`config.mk`:
```
export PLATFORM = asap7
export DESIGN_NAME = ws2812_rx
export DESIGN_NICKNAME = d
export VERILOG_FILES = /design/src/rtl/ws2812_rx.sv
export SDC_FILE = /design/constraint.sdc
export NUM_CORES = 1
export LEC_CHECK = 0
export BUFFER_PORTS_ARGS = -buffer_cell BUFx2_ASAP7_75t_R
export CAP_MARGIN = 5
export CORE_AREA = 1 1 13.9 14.1
export CORNER = BC
export CTS_CLUSTER_DIAMETER = 25
export DETAILED_ROUTE_END_ITERATION = 8
export DIE_AREA = 0 0 14.9 15.1
export PLACE_DENSITY = 0.66
export SYNTH_ARGS = -nofsm -noshare
export SYNTH_HDL_FRONTEND = slang
export SYNTH_SLANG_ARGS = --single-unit
```
`constraint.sdc`:
```
# times in ps, capacitances in fF
create_clock -name CLK -period 605 [get_ports CLK]
set_input_delay 0 -clock CLK [delete_from_list [all_inputs] [get_ports CLK]]
set_output_delay 0 -clock CLK [all_outputs]
set_load 0.5 [all_outputs]
```
`src/rtl/ws2812_rx.sv`:
```
// WS2812 single-wire NRZ receiver: recovers 24-bit colour words, tracks the
// word index within a frame, flags the frame reset gap and timing faults, and
// re-emits the stream after the first word like a cascaded pixel.
//
// state | meaning
// ------+-------------------------------------------------------------
// SYNC  | hunting for a clean low run of TR cycles; nothing is decoded
// IDLE  | frame boundary, line low, waiting for the first rising edge
// HI    | line high, measuring the pulse width of the current bit
// LO    | line low between bits/words, watching for the gap or reset
module ws2812_rx #(
    parameter int TH_MIN    = 8,
    parameter int TH_THRESH = 32,
    parameter int TH_MAX    = 60,
    parameter int TL_MAX    = 200,
    parameter int TR        = 2500,
    parameter int CW        = 12
) (
    input  logic        CLK,
    input  logic        RST,
    input  logic        DIN,
    output logic [23:0] COLOR,
    output logic        COLOR_VALID,
    output logic [7:0]  WORD_IDX,
    output logic        FRAME_END,
    output logic        BIT_ERR,
    output logic        DOUT
);

    typedef enum logic [1:0] {
        S_SYNC = 2'd0,
        S_IDLE = 2'd1,
        S_HI   = 2'd2,
        S_LO   = 2'd3
    } state_t;

    // Pulse widths are measured as cnt+1, so every threshold is compared
    // against cnt directly with the offset folded in here.
    localparam logic [CW-1:0] C_CNT_MAX = '1;
    localparam logic [CW-1:0] C_HMIN_M1 = CW'(TH_MIN - 1);
    localparam logic [CW-1:0] C_THR_M1  = CW'(TH_THRESH - 1);
    localparam logic [CW-1:0] C_HMAX    = CW'(TH_MAX);
    localparam logic [CW-1:0] C_LMAX    = CW'(TL_MAX);
    localparam logic [CW-1:0] C_TR_M1   = CW'(TR - 1);
    localparam logic [7:0]    C_WORD_MAX = 8'hFF;

    state_t          r_state;
    state_t          w_state_nxt;
    logic            r_sync1;
    logic            r_sync2;
    logic            r_s_d;
    logic [CW-1:0]   r_cnt;
    logic [22:0]     r_shift;
    logic [4:0]      r_bit_cnt;
    logic [7:0]      r_word_cnt;
    logic [23:0]     r_color;
    logic            r_color_valid;
    logic [7:0]      r_word_idx;
    logic            r_frame_end;
    logic            r_bit_err;
    logic            r_dout_en;
    logic            r_dout;

    logic            w_s;
    logic            w_rise;
    logic            w_fall;
    logic            w_shift_en;
    logic            w_bit;
    logic            w_word_done;
    logic            w_frame_start;
    logic            w_frame_end;
    logic            w_err;

    assign w_s    = r_sync2;
    assign w_rise = w_s & ~r_s_d;
    assign w_fall = ~w_s & r_s_d;

    // Two-flop synchronizer plus the delayed copy used for edge detection.
    always_ff @(posedge CLK or posedge RST) begin
        if (RST) begin
            r_sync1 <= 1'b0;
            r_sync2 <= 1'b0;
            r_s_d   <= 1'b0;
        end else begin
            r_sync1 <= DIN;
            r_sync2 <= r_sync1;
            r_s_d   <= r_sync2;
        end
    end

    // Run-length counter: restarts on every line edge, saturates at all-ones.
    always_ff @(posedge CLK or posedge RST) begin
        if (RST) begin
            r_cnt <= '0;
        end else if (w_rise || w_fall) begin
            r_cnt <= '0;
        end else if (r_cnt != C_CNT_MAX) begin
            r_cnt <= r_cnt + 1'b1;
        end
    end

    // State register.
    always_ff @(posedge CLK or posedge RST) begin
        if (RST) begin
            r_state <= S_SYNC;
        end else begin
            r_state <= w_state_nxt;
        end
    end

    // Next state and per-cycle decode events.
    always_comb begin
        w_state_nxt   = r_state;
        w_shift_en    = 1'b0;
        w_bit         = 1'b0;
        w_word_done   = 1'b0;
        w_frame_start = 1'b0;
        w_frame_end   = 1'b0;
        w_err         = 1'b0;
        case (r_state)
            S_SYNC: begin
                // The fall cycle still holds the high count, so skip it.
                if (!w_s && !w_fall && (r_cnt >= C_TR_M1)) begin
                    w_state_nxt = S_IDLE;
                end
            end
            S_IDLE: begin
                if (w_rise) begin
                    w_frame_start = 1'b1;
                    w_state_nxt   = S_HI;
                end
            end
            S_HI: begin
                if (w_fall) begin
                    if ((r_cnt < C_HMIN_M1) || (r_cnt >= C_HMAX)) begin
                        w_err       = 1'b1;
                        w_state_nxt = S_SYNC;
                    end else begin
                        w_shift_en  = 1'b1;
                        w_bit       = (r_cnt >= C_THR_M1);
                        w_word_done = (r_bit_cnt == 5'd23);
                        w_state_nxt = S_LO;
                    end
                end else if (r_cnt >= C_HMAX) begin
                    w_err       = 1'b1;
                    w_state_nxt = S_SYNC;
                end
            end
            S_LO: begin
                if (w_rise) begin
                    // A long low is only a fault inside a word; between words
                    // any gap short of the reset time is legal.
                    if ((r_bit_cnt != 5'd0) && (r_cnt >= C_LMAX)) begin
                        w_err       = 1'b1;
                        w_state_nxt = S_SYNC;
                    end else begin
                        w_state_nxt = S_HI;
                    end
                end else if (r_cnt >= C_TR_M1) begin
                    w_frame_end = 1'b1;
                    w_state_nxt = S_IDLE;
                end
            end
            default: begin
                w_state_nxt = S_SYNC;
            end
        endcase
    end

    // Bit shift register and bit/word counters.
    always_ff @(posedge CLK or posedge RST) begin
        if (RST) begin
            r_shift    <= '0;
            r_bit_cnt  <= '0;
            r_word_cnt <= '0;
        end else begin
            if (w_shift_en) begin
                r_shift <= {r_shift[21:0], w_bit};
            end
            if (w_frame_start || w_frame_end || w_err || w_word_done) begin
                r_bit_cnt <= '0;
            end else if (w_shift_en) begin
                r_bit_cnt <= r_bit_cnt + 5'd1;
            end
            if (w_frame_start || w_frame_end || w_err) begin
                r_word_cnt <= '0;
            end else if (w_word_done && (r_word_cnt != C_WORD_MAX)) begin
                r_word_cnt <= r_word_cnt + 8'd1;
            end
        end
    end

    // Registered word output and one-cycle status strobes.
    always_ff @(posedge CLK or posedge RST) begin
        if (RST) begin
            r_color       <= '0;
            r_word_idx    <= '0;
            r_color_valid <= 1'b0;
            r_frame_end   <= 1'b0;
            r_bit_err     <= 1'b0;
        end else begin
            if (w_word_done) begin
                r_color    <= {r_shift, w_bit};
                r_word_idx <= r_word_cnt;
            end
            r_color_valid <= w_word_done;
            r_frame_end   <= w_frame_end;
            r_bit_err     <= w_err | (w_frame_end & (r_bit_cnt != 5'd0));
        end
    end

    // Cascade output: first word is consumed, later traffic is forwarded.
    always_ff @(posedge CLK or posedge RST) begin
        if (RST) begin
            r_dout_en <= 1'b0;
            r_dout    <= 1'b0;
        end else begin
            if (w_err || w_frame_end) begin
                r_dout_en <= 1'b0;
            end else if (w_word_done) begin
                r_dout_en <= 1'b1;
            end
            r_dout <= (r_dout_en && !w_err && !w_frame_end) ? w_s : 1'b0;
        end
    end

    assign COLOR       = r_color;
    assign COLOR_VALID = r_color_valid;
    assign WORD_IDX    = r_word_idx;
    assign FRAME_END   = r_frame_end;
    assign BIT_ERR     = r_bit_err;
    assign DOUT        = r_dout;

endmodule

```
## Word-level counts from Yosys, hierarchy flattened

Index checks and enable logic that the tools add are counted.

| word-level totals | value |
|---|---|
| register bits | 90 |
| output and inout bits | 36 |
| memory bits (read-only) | 0 |
| memory bits (writable) | 0 |
| latch bits | 0 |
| memories | 0 |
| logic and storage cells | 100 |

| cells by class | value |
|---|---|
| multiplexer cells | 38 |
| order comparisons | 5 |
| shift operators | 0 |
| equality and inequality tests | 10 |
| add/subtract/negate cells | 3 |
| divide/modulo/power cells | 0 |
| multiply operators | 0 |
| bitwise gates (word level) | 6 |
| reduce and logical (&&, ||, !) cells | 23 |

Operators with widths:

| cell | count |
|---|---|
| 12-bit 2-to-1 mux | 2 |
| 1-bit 2-to-1 mux | 22 |
| 2-bit 2-to-1 mux | 8 |
| 8-bit 2-to-1 mux | 2 |
| 12-bit by 1-bit adder with 12-bit output (second input constant) | 1 |
| 12-bit greater-or-equal comparator (second input constant) | 1 |
| 12-bit by 5-bit greater-or-equal comparator with 1-bit output (second input constant) | 1 |
| 12-bit by 6-bit greater-or-equal comparator with 1-bit output (second input constant) | 1 |
| 12-bit by 8-bit greater-or-equal comparator with 1-bit output (second input constant) | 1 |
| 12-bit by 3-bit < comparator with 1-bit output (second input constant) | 1 |
| 12-bit inequality test (second input constant) | 1 |
| 5-bit 2-to-1 mux | 2 |
| 8-bit by 1-bit adder with 8-bit output (second input constant) | 1 |
| 8-bit inequality test (second input constant) | 1 |
| 2-bit case mux with 4 select lines | 1 |
| 2-bit nonzero test | 4 |
| 1-bit logical AND | 6 |
| 1-bit logical OR | 6 |
| 3-bit inequality test (second input constant) | 2 |
| 5-bit by 1-bit adder with 5-bit output (second input constant) | 1 |
| 5-bit == test (second input constant) | 1 |
| 5-bit nonzero test | 1 |
| 2-bit == test (second input constant) | 2 |
| 1-bit logical NOT | 4 |
| 8 further kinds | 12 |

## Logic depth before layout (Yosys ltp)

Gate-level depths: netlist of run 1.

| logic depth | value |
|---|---|
| depth in word-level cells | 9 |
| gate-level depth with buffers | 8 |

## Least setup slack after synthesis of run 1

Ideal clock, no wire load.

| timing | value |
|---|---|
| kind | register -> register |
| start point | register r_cnt[4] |
| end point | register r_cnt[6] |
| data required time | 590.4 ps |
| library setup time | 14.6 ps |
| clock period less this slack | 221.2 ps |
| path slack | 383.8 ps |
| path buffers | 0 |
| cell stages (with the launch flop) | 6 |
| data arrival time | 206.5 ps |
| cells stage by stage | DFFASRHQNx1 > OR4x1 > OR5x1 > OAI21x1 > XOR2x2 > AND2x2 |

| between the ends | value |
|---|---|
| word-level cells in the longest chain between the ends | 3 |
| elaborated cells on any way between the ends | 5 |
| classes of those cells | add/sub (1); eq/ne (1); mux (2); reduce/logical (1) |

RTL lines:

| element | line | source |
|---|---|---|
| start: declaration | 52 | `logic [CW-1:0] r_cnt;` |
| start signal: assignment | 98 | `r_cnt <= r_cnt + 1'b1;` |
| 12-bit by 1-bit adder with 12-bit output | 98 |  |
| 12-bit 2-to-1 mux | 97 | `end else if (r_cnt != C_CNT_MAX) begin` |
| 12-bit 2-to-1 mux | 95 | `end else if (w_rise \|\| w_fall) begin` |

Several ways; a longest one is shown, not always the timed one. The select of a mux whose other input is x is not followed.
A chain may end at the register's enable or synchronous reset.

## Worst setup path in the final report of run 1

| timing | value |
|---|---|
| start point | register r_cnt[4] |
| end point | register r_color[0], in the netlist COLOR[0] |

| between the ends | value |
|---|---|
| word-level cells in the longest chain between the ends | 5 |
| elaborated cells on any way between the ends | 10 |
| classes of those cells | order compare (3); mux (6); reduce/logical (1) |

RTL lines:

| element | line | source |
|---|---|---|
| 12-bit by 3-bit < comparator with 1-bit output / 12-bit by 6-bit greater-or-equal comparator with 1-bit output (equally long branches) | 135 | `if ((r_cnt < C_HMIN_M1) \|\| (r_cnt >= C_HMAX)) begin` |
| 1-bit logical OR | 135 |  |
| 1-bit 2-to-1 mux | 135 |  |
| 1-bit 2-to-1 mux | 134 | `if (w_fall) begin` |
| 1-bit 2-to-1 mux | 120 | `case (r_state)` |
| end signal: assignment | 203 | `r_color <= {r_shift, w_bit};` |
| end: declaration | 56 | `logic [23:0] r_color;` |

Several ways; a longest one is shown, not always the timed one.

==> results.sh, run 1 <==
export IMPL_hold_viol_final=0
export IMPL_endpoint_kind="flip-flop"
export IMPL_startpoint_type="flip-flop"
export IMPL_cts_max_level=3
export IMPL_syn_to_final_growth_pct=15.2
export IMPL_final_area_um2=74.5
export IMPL_placed_area_um2=72.3
export IMPL_hold_slack_ps=7.16
export IMPL_numCtsBuffers=9
export IMPL_setup_viol=0
export IMPL_finalCritPeriodShare_pct=55.4
export IMPL_arrival_ps=371
export IMPL_crit_type="flip-flop to flip-flop"
export IMPL_grt_usage_pct=6.02
export IMPL_core_um2=167
export IMPL_yosysUniqueCellTypes=39
export IMPL_cts_tree="done"
export IMPL_nNetsFinal=547
export IMPL_layout_min_cycle_time_ps=335
export IMPL_drv_slew=0
export IMPL_clkTransAtPathRegs_ps=20
export IMPL_synth_top_area_share_pct=52.7
export IMPL_drtAntennaViolNets=0
export IMPL_fin_skew_ps=3.21
export IMPL_cp_required_ps=640
export IMPL_min_path_type="input pin to asynchronous set/reset pin"
export IMPL_diodes=0
export IMPL_die_y_um=15.1
export IMPL_netlist_area_um2=64.7
export IMPL_grt_max_degree=62
export IMPL_num_rows=48
export IMPL_tns_ps=0
export IMPL_postCtsSetupBuffers=0
export IMPL_synth_comb_area_leader="simple AND/OR/NAND/NOR gates"
export IMPL_tightest_slew_ps=224
export IMPL_clock_sinks=90
export IMPL_synth_area_leader_cell="DFFASRHQNx1"
export IMPL_place_congestion=0.550
export IMPL_relSlewSlack_pct=30.0
export IMPL_leakagePower_uw=0.0373
export IMPL_clk_latency_ps=48
export IMPL_drt_initial_drc_count=116
export IMPL_dpl_hpwl_um=726
export IMPL_ys_ff_latch=90
export IMPL_synth_fa_ha_area_share_pct=0
export IMPL_synth_simple_area_share_pct=20.5
export IMPL_slowest_delay_ps=86
export IMPL_die_w_um=14.9
export IMPL_worstPathCellList="OR4x1 -> AND5x2 -> AND3x1 -> NAND2x1 -> OA21x2"
export IMPL_achievable_frequency_ghz=2.98
export IMPL_routedWlPerCell_um=1.62
export IMPL_ios=39
export IMPL_power_density_mw_per_mm2=3840
export IMPL_synthXorXnorAreaFrac_pct=1.24
export IMPL_ys_seq_area_share_pct=52.7
export IMPL_syn_area_per_cell_um2=0.155
export IMPL_via_count=3995
export IMPL_yosys_top_cells_area="DFFASRHQNx1 53%, OA21x2 7.4%, NAND2x1 5.1%"
export IMPL_io_buffers=38
export IMPL_cts_root_buf="BUFx4"
export IMPL_drc_errors=0
export IMPL_die_area_um2=225
export IMPL_rsz0062_at_grt="false"
export IMPL_first_pass_iters=3
export IMPL_synth_warnings=1
export IMPL_slowest_stage="AND3x1"
export IMPL_drive_gt1_share_pct=33.6
export IMPL_clockBufferDepth=2
export IMPL_p_total_uw=286
export IMPL_grt_ovfl_total=0
export IMPL_grt_pass1_wl_um=1760
export IMPL_drt_wl_total_um=1050
export IMPL_syn_inst=417
export IMPL_cp_max_fo=28
export IMPL_initial_core_util_pct=38.8
export IMPL_ir_worst_vdd_mv=1.42
export IMPL_drv_cap=0
export IMPL_first_global_vias=3765
export IMPL_vias_per_cell=6.20
export IMPL_outcome="finished clean"
export IMPL_synth_compound_area_share_pct=18.4
==> report_power, final <==
part / total (uW) / internal, uW / switching (uW)
Combinational: 18.8 / 4.67 / 14.1
Sequential: 127 / 125 / 2.88
Clock: 140 / 64.8 / 75.5
==> Yosys cell counts, drive strengths merged <==
master and number:
DFFASRHQN 90, INV 58, OA21 47, NAND2 38, AND2 33, AOI21 28, OR2 20, BUF 19
AND3 15, AO21 8, OA211 8, OAI21 7, AND4 6, NOR2 5, AND5 4, OR3 4
OR4 4, XNOR2 4, AO221 3, NAND3 3, OR5 3, NOR3 2, OAI22 2, AO32 1
AOI211 1, OA221 1, OA22 1, TIEHI 1, XOR2 1
==> final timing paths <==
check	startpoint	to	slack, ps	depth (start not counted)
max	r_cnt[4]$_DFFE_PP0P_	COLOR[0]$_DFFE_PP0P_	270	5
min	RST	COLOR[10]$_DFFE_PP0P_	7	4
max reg2reg	r_cnt[4]$_DFFE_PP0P_	COLOR[0]$_DFFE_PP0P_	270	5
min in group CLK	DIN	r_sync1$_DFF_PP0_	9	6
min reg2reg	r_sync1$_DFF_PP0_	r_sync2$_DFF_PP0_	31	1
max in group asynchronous	RST	r_cnt[10]$_DFFE_PP0P_	497	5
==> area by class of cell <==
class	instances	area, um2
fill	832	92.0
sequential	90	34.1
multi-input combinational	249	26.0
tie	90	3.94
timing repair buffer	46	3.37
tap	96	2.80
inverter	58	2.55
clock buffer	12	1.50
clock inverter	3	0.262
==> layer usage <==
metal	part of all wire (%)	global-route usage (%)	vias to the layer above	routed length, um
M7	0	0	-	0
M6	0	0	0	0
M5	2.8	2.22	0	29
M4	4.9	1.46	30	51
M3	52	12.5	143	547
M2	40	13.2	2289	417
M1	-	-	1533	-
==> sequential cells by signal, summed over array words and instances (netlist names) <==
register and cells:
r_bit_cnt 5, FRAME_END 1, BIT_ERR 1, r_s_d 1
DOUT 1, r_cnt 12, WORD_IDX 8, r_sync1 1
r_dout_en 1, COLOR_VALID 1, r_word_cnt 8, r_sync2 1
r_state 2, COLOR 24, r_shift 23
==> critical path, delay by kind of cell (launching register included) <==
family             cells  cell delay (ps)
DFF                    1               59
AOI/OAI and AO/OA      1               28
and+or+nand+nor        4              227
==> kinds of logic (layout without fill, tap and decap cells) <==
| logic type | count (synthesis) | in the layout |
|---|---|---|
| AND/OR/NAND/NOR | 137 | 137 |
| AO/OA/AOI/OAI | 107 | 107 |
| flip-flops | 90 | 90 |
| buffers and inverters | 77 | 119 |
| XOR/XNOR | 5 | 5 |
| other | 1 | 90 |
==> through the flow <==
stage	cells	utilization (%)	setup WS, ps
finish	644	44.8	270
CTS	644	44.8	269
floorplan	506	-	384
detailed placement	622	43.4	272
global placement	622	43.4	279
global route	644	44.8	259
==> cell usage in the layout, fill, tap and decap left out, types with 2 or more instances in the layout <==
cell / n
AO221x1: 3
BUFx8: 2
BUFx4: 9
NOR2x1: 5
AND2x4: 3
AND3x1: 14
AND5x2: 2
DFFASRHQNx1: 90
OR4x1: 3
AND2x2: 30
NOR3x1: 2
AO21x1: 7
OAI22x1: 2
TIEHIx1: 90
OA21x2: 47
AND4x2: 2
OAI21x1: 7
AOI21x1: 28
NAND2x1: 38
BUFx2: 45
AND5x1: 2
OA211x2: 8
NAND3x1: 3
OR5x1: 3
INVx1: 57
XNOR2x2: 4
OR2x2: 20
AND4x1: 4
OR3x1: 4
==> repair_timing <==
action / 4_1_cts / 5_1_grt
endpoints found under the hold margin: 44 / 0
resized for setup: 0 / 0
hold buffers: 7 / 0
Note: power is estimated with default switching activity, not from simulation.
==> run 2, diff against run 1 <==
PLACE_DENSITY = 0.68   (was 0.66)
clock period = 290 ps   (was 605 ps; I/O delays follow)
==> run 2 against run 1 <==
Effect of this change: sequential share of layout area is 0.63 points lower; clock-buffer cell count increased by 1; flip-flop and latch count stayed put; non-clock buffer count grew 6; largest cell class unchanged; largest power group unchanged.
==> results.sh, run 2 (synthesized netlist as in run 1, its figures left out) <==
export IMPL_p_sw_uw=193
export IMPL_clockBufferDepth=2
export IMPL_min_path_type="input pin to flip-flop"
export IMPL_achievable_frequency_ghz=3.83
export IMPL_core_um2=167
export IMPL_setup_ws_ps=29.2
export IMPL_critPathCapture="r_dout_en$_DFFE_PP0P_"
export IMPL_switching_share_pct=31.9
export IMPL_relSlewSlack_pct=49.6
export IMPL_p_total_uw=605
export IMPL_rsz0062_at_grt="false"
export IMPL_crit_type="flip-flop to flip-flop"
export IMPL_grt_ovfl_total=0
export IMPL_hold_viol_final=0
export IMPL_layout_common_cells="90 x DFFASRHQNx1, 90 x TIEHIx1, 57 x INVx1, 47 x OA21x2, 45 x BUFx2"
export IMPL_reg2reg_to="r_dout_en$_DFFE_PP0P_"
export IMPL_r2r_cells=5
export IMPL_cts_max_level=3
export IMPL_p_seq_share_pct=43.9
export IMPL_endpoint_kind="flip-flop"
export IMPL_ios=39
export IMPL_clkTransAtPathRegs_ps=20
export IMPL_startpoint_type="flip-flop"
export IMPL_cp_max_fo=37
export IMPL_ir_worst_vdd_mv=2.81
export IMPL_fin_cells=651
export IMPL_postCtsSetupBuffers=0
export IMPL_cts_tree="done"
export IMPL_setup_viol=0
export IMPL_die_w_um=14.9
export IMPL_io_buffers=38
export IMPL_cts_resized=0
export IMPL_tns_ps=0
export IMPL_syn_to_final_growth_pct=16.8
export IMPL_grt_max_degree=50
export IMPL_fin_skew_ps=4.04
export IMPL_largest_register_ffs=24
export IMPL_p_int_uw=412
export IMPL_arrival_ps=295
export IMPL_die_y_um=15.1
export IMPL_routedWlPerCell_um=1.60
export IMPL_drt_wl_total_um=1040
export IMPL_wl_m2_um=406
export IMPL_drv_slew=0
export IMPL_clock_sinks=90
export IMPL_final_area_um2=75.6
export IMPL_first_global_vias=3869
export IMPL_via_count=4010
export IMPL_grt_usage_pct=6.00
export IMPL_p_clk_share_pct=49.5
export IMPL_drc_errors=0
export IMPL_critical_path_startpoint="r_cnt[6]$_DFFE_PP0P_"
export IMPL_grt_pass1_wl_um=1780
export IMPL_postCtsHoldBufs=7
export IMPL_leakagePower_uw=0.0387
export IMPL_dpl_hpwl_um=750
export IMPL_place_inst=628
export IMPL_placed_area_um2=73.2
export IMPL_top_layer="M5"
export IMPL_drive_gt1_share_pct=34.4
export IMPL_clk_latency_ps=49
export IMPL_initial_core_util_pct=38.8
export IMPL_dp_slack_ps=42.7
export IMPL_r2r_start="r_cnt[6]$_DFFE_PP0P_"
export IMPL_layout_min_cycle_time_ps=261
export IMPL_outcome="finished clean"
export IMPL_wl_m4_um=52
export IMPL_cts_root_buf="BUFx4"
export IMPL_drt_initial_drc_count=104
export IMPL_dr_wl_m3_um=543
export IMPL_combPwrFrac_pct=6.5
export IMPL_finalCritPeriodShare_pct=89.9
export IMPL_drtAntennaViolNets=0
export IMPL_cp_required_ps=324
export IMPL_num_rows=48
export IMPL_tightest_slew_ps=161
export IMPL_nNetsFinal=553
export IMPL_diodes=0
export IMPL_r2r_slack_ps=29
export IMPL_numCtsBuffers=9
export IMPL_drv_cap=0
export IMPL_vias_per_cell=6.16
export IMPL_power_density_mw_per_mm2=8010
export IMPL_die_area_um2=225
export IMPL_first_pass_iters=4
export IMPL_place_congestion=0.544
==> run 2: cell types whose count changed in the layout (fill, tap and decap cells not counted), sizes merged <==
cell and delta:
BUF +7
==> run 2: area by class of cell <==
cell class              instances  area (um2)
flip-flops and latches         90        34.1
clock buffers                  13        1.62
fillers                       838        91.0
clock inverters                 3       0.248
inverters                      58        2.55
multi-input cells             249        26.0
well taps                      96        2.80
repair buffers                 52        4.30
tie cells                      90        3.94
==> run 2: power by group through the flow <==
| stage | combinational, uW | sequential, uW | clock, uW |
|---|---|---|---|
| 3_3_place_gp | 36.7 | 274 | 0 |
| 4_1_cts | 39.0 | 266 | 306 |
| 2_1_floorplan | 35.0 | 272 | 0 |
| 6_report | 39.4 | 266 | 300 |
| 3_5_place_dp | 36.9 | 274 | 0 |
| 5_1_grt | 42.4 | 266 | 320 |
==> run 2: through the flow <==
stage          util, %  hold slack, ps
2_1_floorplan        -           -9.97
3_3_place_gp      44.0            1.20
3_5_place_dp      44.0            1.24
4_1_cts           45.4            6.41
5_1_grt           45.4            5.50
6_report          45.4            8.62
==> run 2: how the worst min path moves through the flow <==
stage / startpoint / to / cells after the start / slack [ps]
CTS: DIN / r_sync1$_DFF_PP0_ / 6 / 6
floorplan: DIN / r_sync1$_DFF_PP0_ / 0 / -10
finish: DIN / r_sync1$_DFF_PP0_ / 6 / 9
global placement: DIN / r_sync1$_DFF_PP0_ / 1 / 1
detailed placement: DIN / r_sync1$_DFF_PP0_ / 1 / 1
global route: DIN / r_sync1$_DFF_PP0_ / 6 / 5
==> run 2: per-layer routing <==
layer,GRT usage (%),vias to the layer above
M7,0,-
M6,0,0
M5,2.53,0
M4,1.42,36
M3,12.5,159
M2,12.8,2269
M1,-,1546
==> run 2: worst max-delay path, cell delays in order (launching register included) <==
cell and delay [ps]:
DFFASRHQNx1 56, AND4x2 38, AND5x2 37, AND4x2 47
BUFx24 29, OA22x2 24
==> run 3, diff against run 2 <==
CORE_AREA = 1 1 12.5 12.7   (was 1 1 13.9 14.1)
DIE_AREA = 0 0 13.5 13.7   (was 0 0 14.9 15.1)
PLACE_DENSITY = 0.8   (was 0.68)
==> run 3 against run 2 <==
Effect of this change: the flow now finishes with violations (negative hold slack); cell area down 0.54%; critical path depth did not move; register-to-register slack gained 5 ps; critical endpoint unchanged; largest power group unchanged; worst setup slack improved by 4.5 ps; clock power rose by 8.7%.
==> results.sh, run 3 (synthesized netlist as in run 1, its figures left out) <==
export IMPL_clock_sinks=90
export IMPL_p_total_uw=631
export IMPL_rsz0062_at_grt="false"
export IMPL_postCtsSetupBuffers=0
export IMPL_slowest_stage="DFFASRHQNx1"
export IMPL_syn_to_final_growth_pct=16.2
export IMPL_drive_gt1_share_pct=34.3
export IMPL_routedWlPerCell_um=1.57
export IMPL_power_density_mw_per_mm2=8400
export IMPL_ir_worst_vdd_mv=2.88
export IMPL_cp_max_fo=37
export IMPL_grt_usage_pct=6.90
export IMPL_violations="negative hold slack"
export IMPL_cpMostUsedCell="AND4x2"
export IMPL_die_area_um2=185
export IMPL_layout_common_cells="90 x DFFASRHQNx1, 90 x TIEHIx1, 57 x INVx1, 47 x OA21x2, 46 x BUFx2"
export IMPL_drv_cap=0
export IMPL_largest_register_ffs=24
export IMPL_grt_use_m4_pct=1.87
export IMPL_critical_path_startpoint="r_cnt[6]$_DFFE_PP0P_"
export IMPL_drc_errors=0
export IMPL_ios=39
export IMPL_startpoint_type="flip-flop"
export IMPL_cts_resized=0
export IMPL_wl_m2_um=355
export IMPL_slowest_delay_ps=56
export IMPL_place_inst=618
export IMPL_clockBufferDepth=2
export IMPL_drt_initial_drc_count=132
export IMPL_core_um2=133
export IMPL_place_congestion=0.554
export IMPL_clk_latency_ps=48
export IMPL_tns_ps=0
export IMPL_fin_skew_ps=3.76
export IMPL_first_pass_iters=4
export IMPL_drt_wl_total_um=1000
export IMPL_achievable_frequency_ghz=3.90
export IMPL_cts_tree="done"
export IMPL_cts_max_level=3
export IMPL_endpoint_kind="flip-flop"
export IMPL_dr_wl_m3_um=527
export IMPL_layout_min_cycle_time_ps=256
export IMPL_r2r_start="r_cnt[6]$_DFFE_PP0P_"
export IMPL_worstPathCellList="AND4x2 -> AND5x2 -> AND4x2 -> BUFx6f -> OA22x2"
export IMPL_finalCritPeriodShare_pct=88.4
export IMPL_m2_usage_pct=15.2
export IMPL_setup_viol=0
export IMPL_min_path_type="input pin to asynchronous set/reset pin"
export IMPL_leakagePower_uw=0.0385
export IMPL_path_buf_inv=1
export IMPL_cp_required_ps=324
export IMPL_cts_root_buf="BUFx4"
export IMPL_nNetsFinal=553
export IMPL_grt_ovfl_total=0
export IMPL_die_w_um=13.5
export IMPL_grt_max_degree=91
export IMPL_initial_core_util_pct=48.7
export IMPL_io_buffers=38
export IMPL_clkTransAtPathRegs_ps=19
export IMPL_wl_m4_um=82
export IMPL_dpl_hpwl_um=726
export IMPL_drtAntennaViolNets=0
export IMPL_setup_ws_ps=33.7
export IMPL_grt_pass1_wl_um=1690
export IMPL_numCtsBuffers=9
export IMPL_crit_type="flip-flop to flip-flop"
export IMPL_first_global_vias=3738
export IMPL_relSlewSlack_pct=52.7
export IMPL_dp_slack_ps=40.3
export IMPL_arrival_ps=291
export IMPL_fin_cells=640
export IMPL_vias_per_cell=6.33
export IMPL_tightest_slew_ps=151
export IMPL_crit_family="simple AND/OR/NAND/NOR gates"
export IMPL_hold_viol_final=11
export IMPL_die_y_um=13.7
export IMPL_diodes=0
export IMPL_busiest_layer="M2"
export IMPL_grtUsagem3_pct=14.0
export IMPL_outcome="finished with violations"
export IMPL_drv_slew=0
export IMPL_hold_slack_ps=-6.62
export IMPL_via_count=4049
export IMPL_num_rows=43
-- run 3: cell count changes in the layout (fill, tap and decap cells not counted), sizes merged --
cell,previous run,this run
BUF,65,67
INV,61,58
-- run 3: timing repair --
action                                  in CTS  in global routing
hold buffers                                 7                  0
endpoints found under the setup margin       0                  0
hold endpoints to repair                    91                  0
-- run 3: power breakdown --
group	total [uW]	leakage (uW)	internal, uW	switching (uW)
logic	39.3	0.0278	9.99	29.2
registers	266	0.00901	260	5.79
clock network	326	0.00172	179	147
total	631	0.0385	449	182
-- run 3: worst min-delay path: cells and delay by family --
kind / cells / cell delay [ps]
buf+inv: 5 / 67
-- run 3: path summary, 6_finish.rpt --
check | endpoint | slack, ps | cells past startpoint
max | r_dout_en$_DFFE_PP0P_ | 34 | 5
min | COLOR[20]$_DFFE_PP0P_ | -7 | 5
max reg2reg | r_dout_en$_DFFE_PP0P_ | 34 | 5
min reg2reg | r_sync2$_DFF_PP0_ | 31 | 1
max in group asynchronous | r_sync2$_DFF_PP0_ | 245 | 5
min in group CLK | r_sync1$_DFF_PP0_ | 9 | 6
-- run 3: per-layer routing --
layer / part of all wire (%) / vias up
M5: 3.5 / 0
M6: 0 / 0
M7: 0 / -
M1: - / 1545
M4: 8.2 / 35
M2: 35 / 2264
M3: 53 / 205
-- run 3: final cells by class --
| cell class | instances | area (um2) |
|---|---|---|
| inverters | 58 | 2.55 |
| flip-flops and latches | 90 | 34.1 |
| tie cells | 90 | 3.94 |
| clock buffers | 15 | 2.04 |
| repair buffers | 52 | 4.01 |
| well taps | 86 | 2.51 |
| fillers | 652 | 57.7 |
| multi-input cells | 249 | 26.0 |
-- run 3: through the flow --
step	util, %	cell area [um2]
after global routing	56.6	75.2
after global placement	54.6	72.6
after detailed placement	54.6	72.6
after CTS	56.6	75.2
final	56.6	75.2
after floorplan	-	68.6
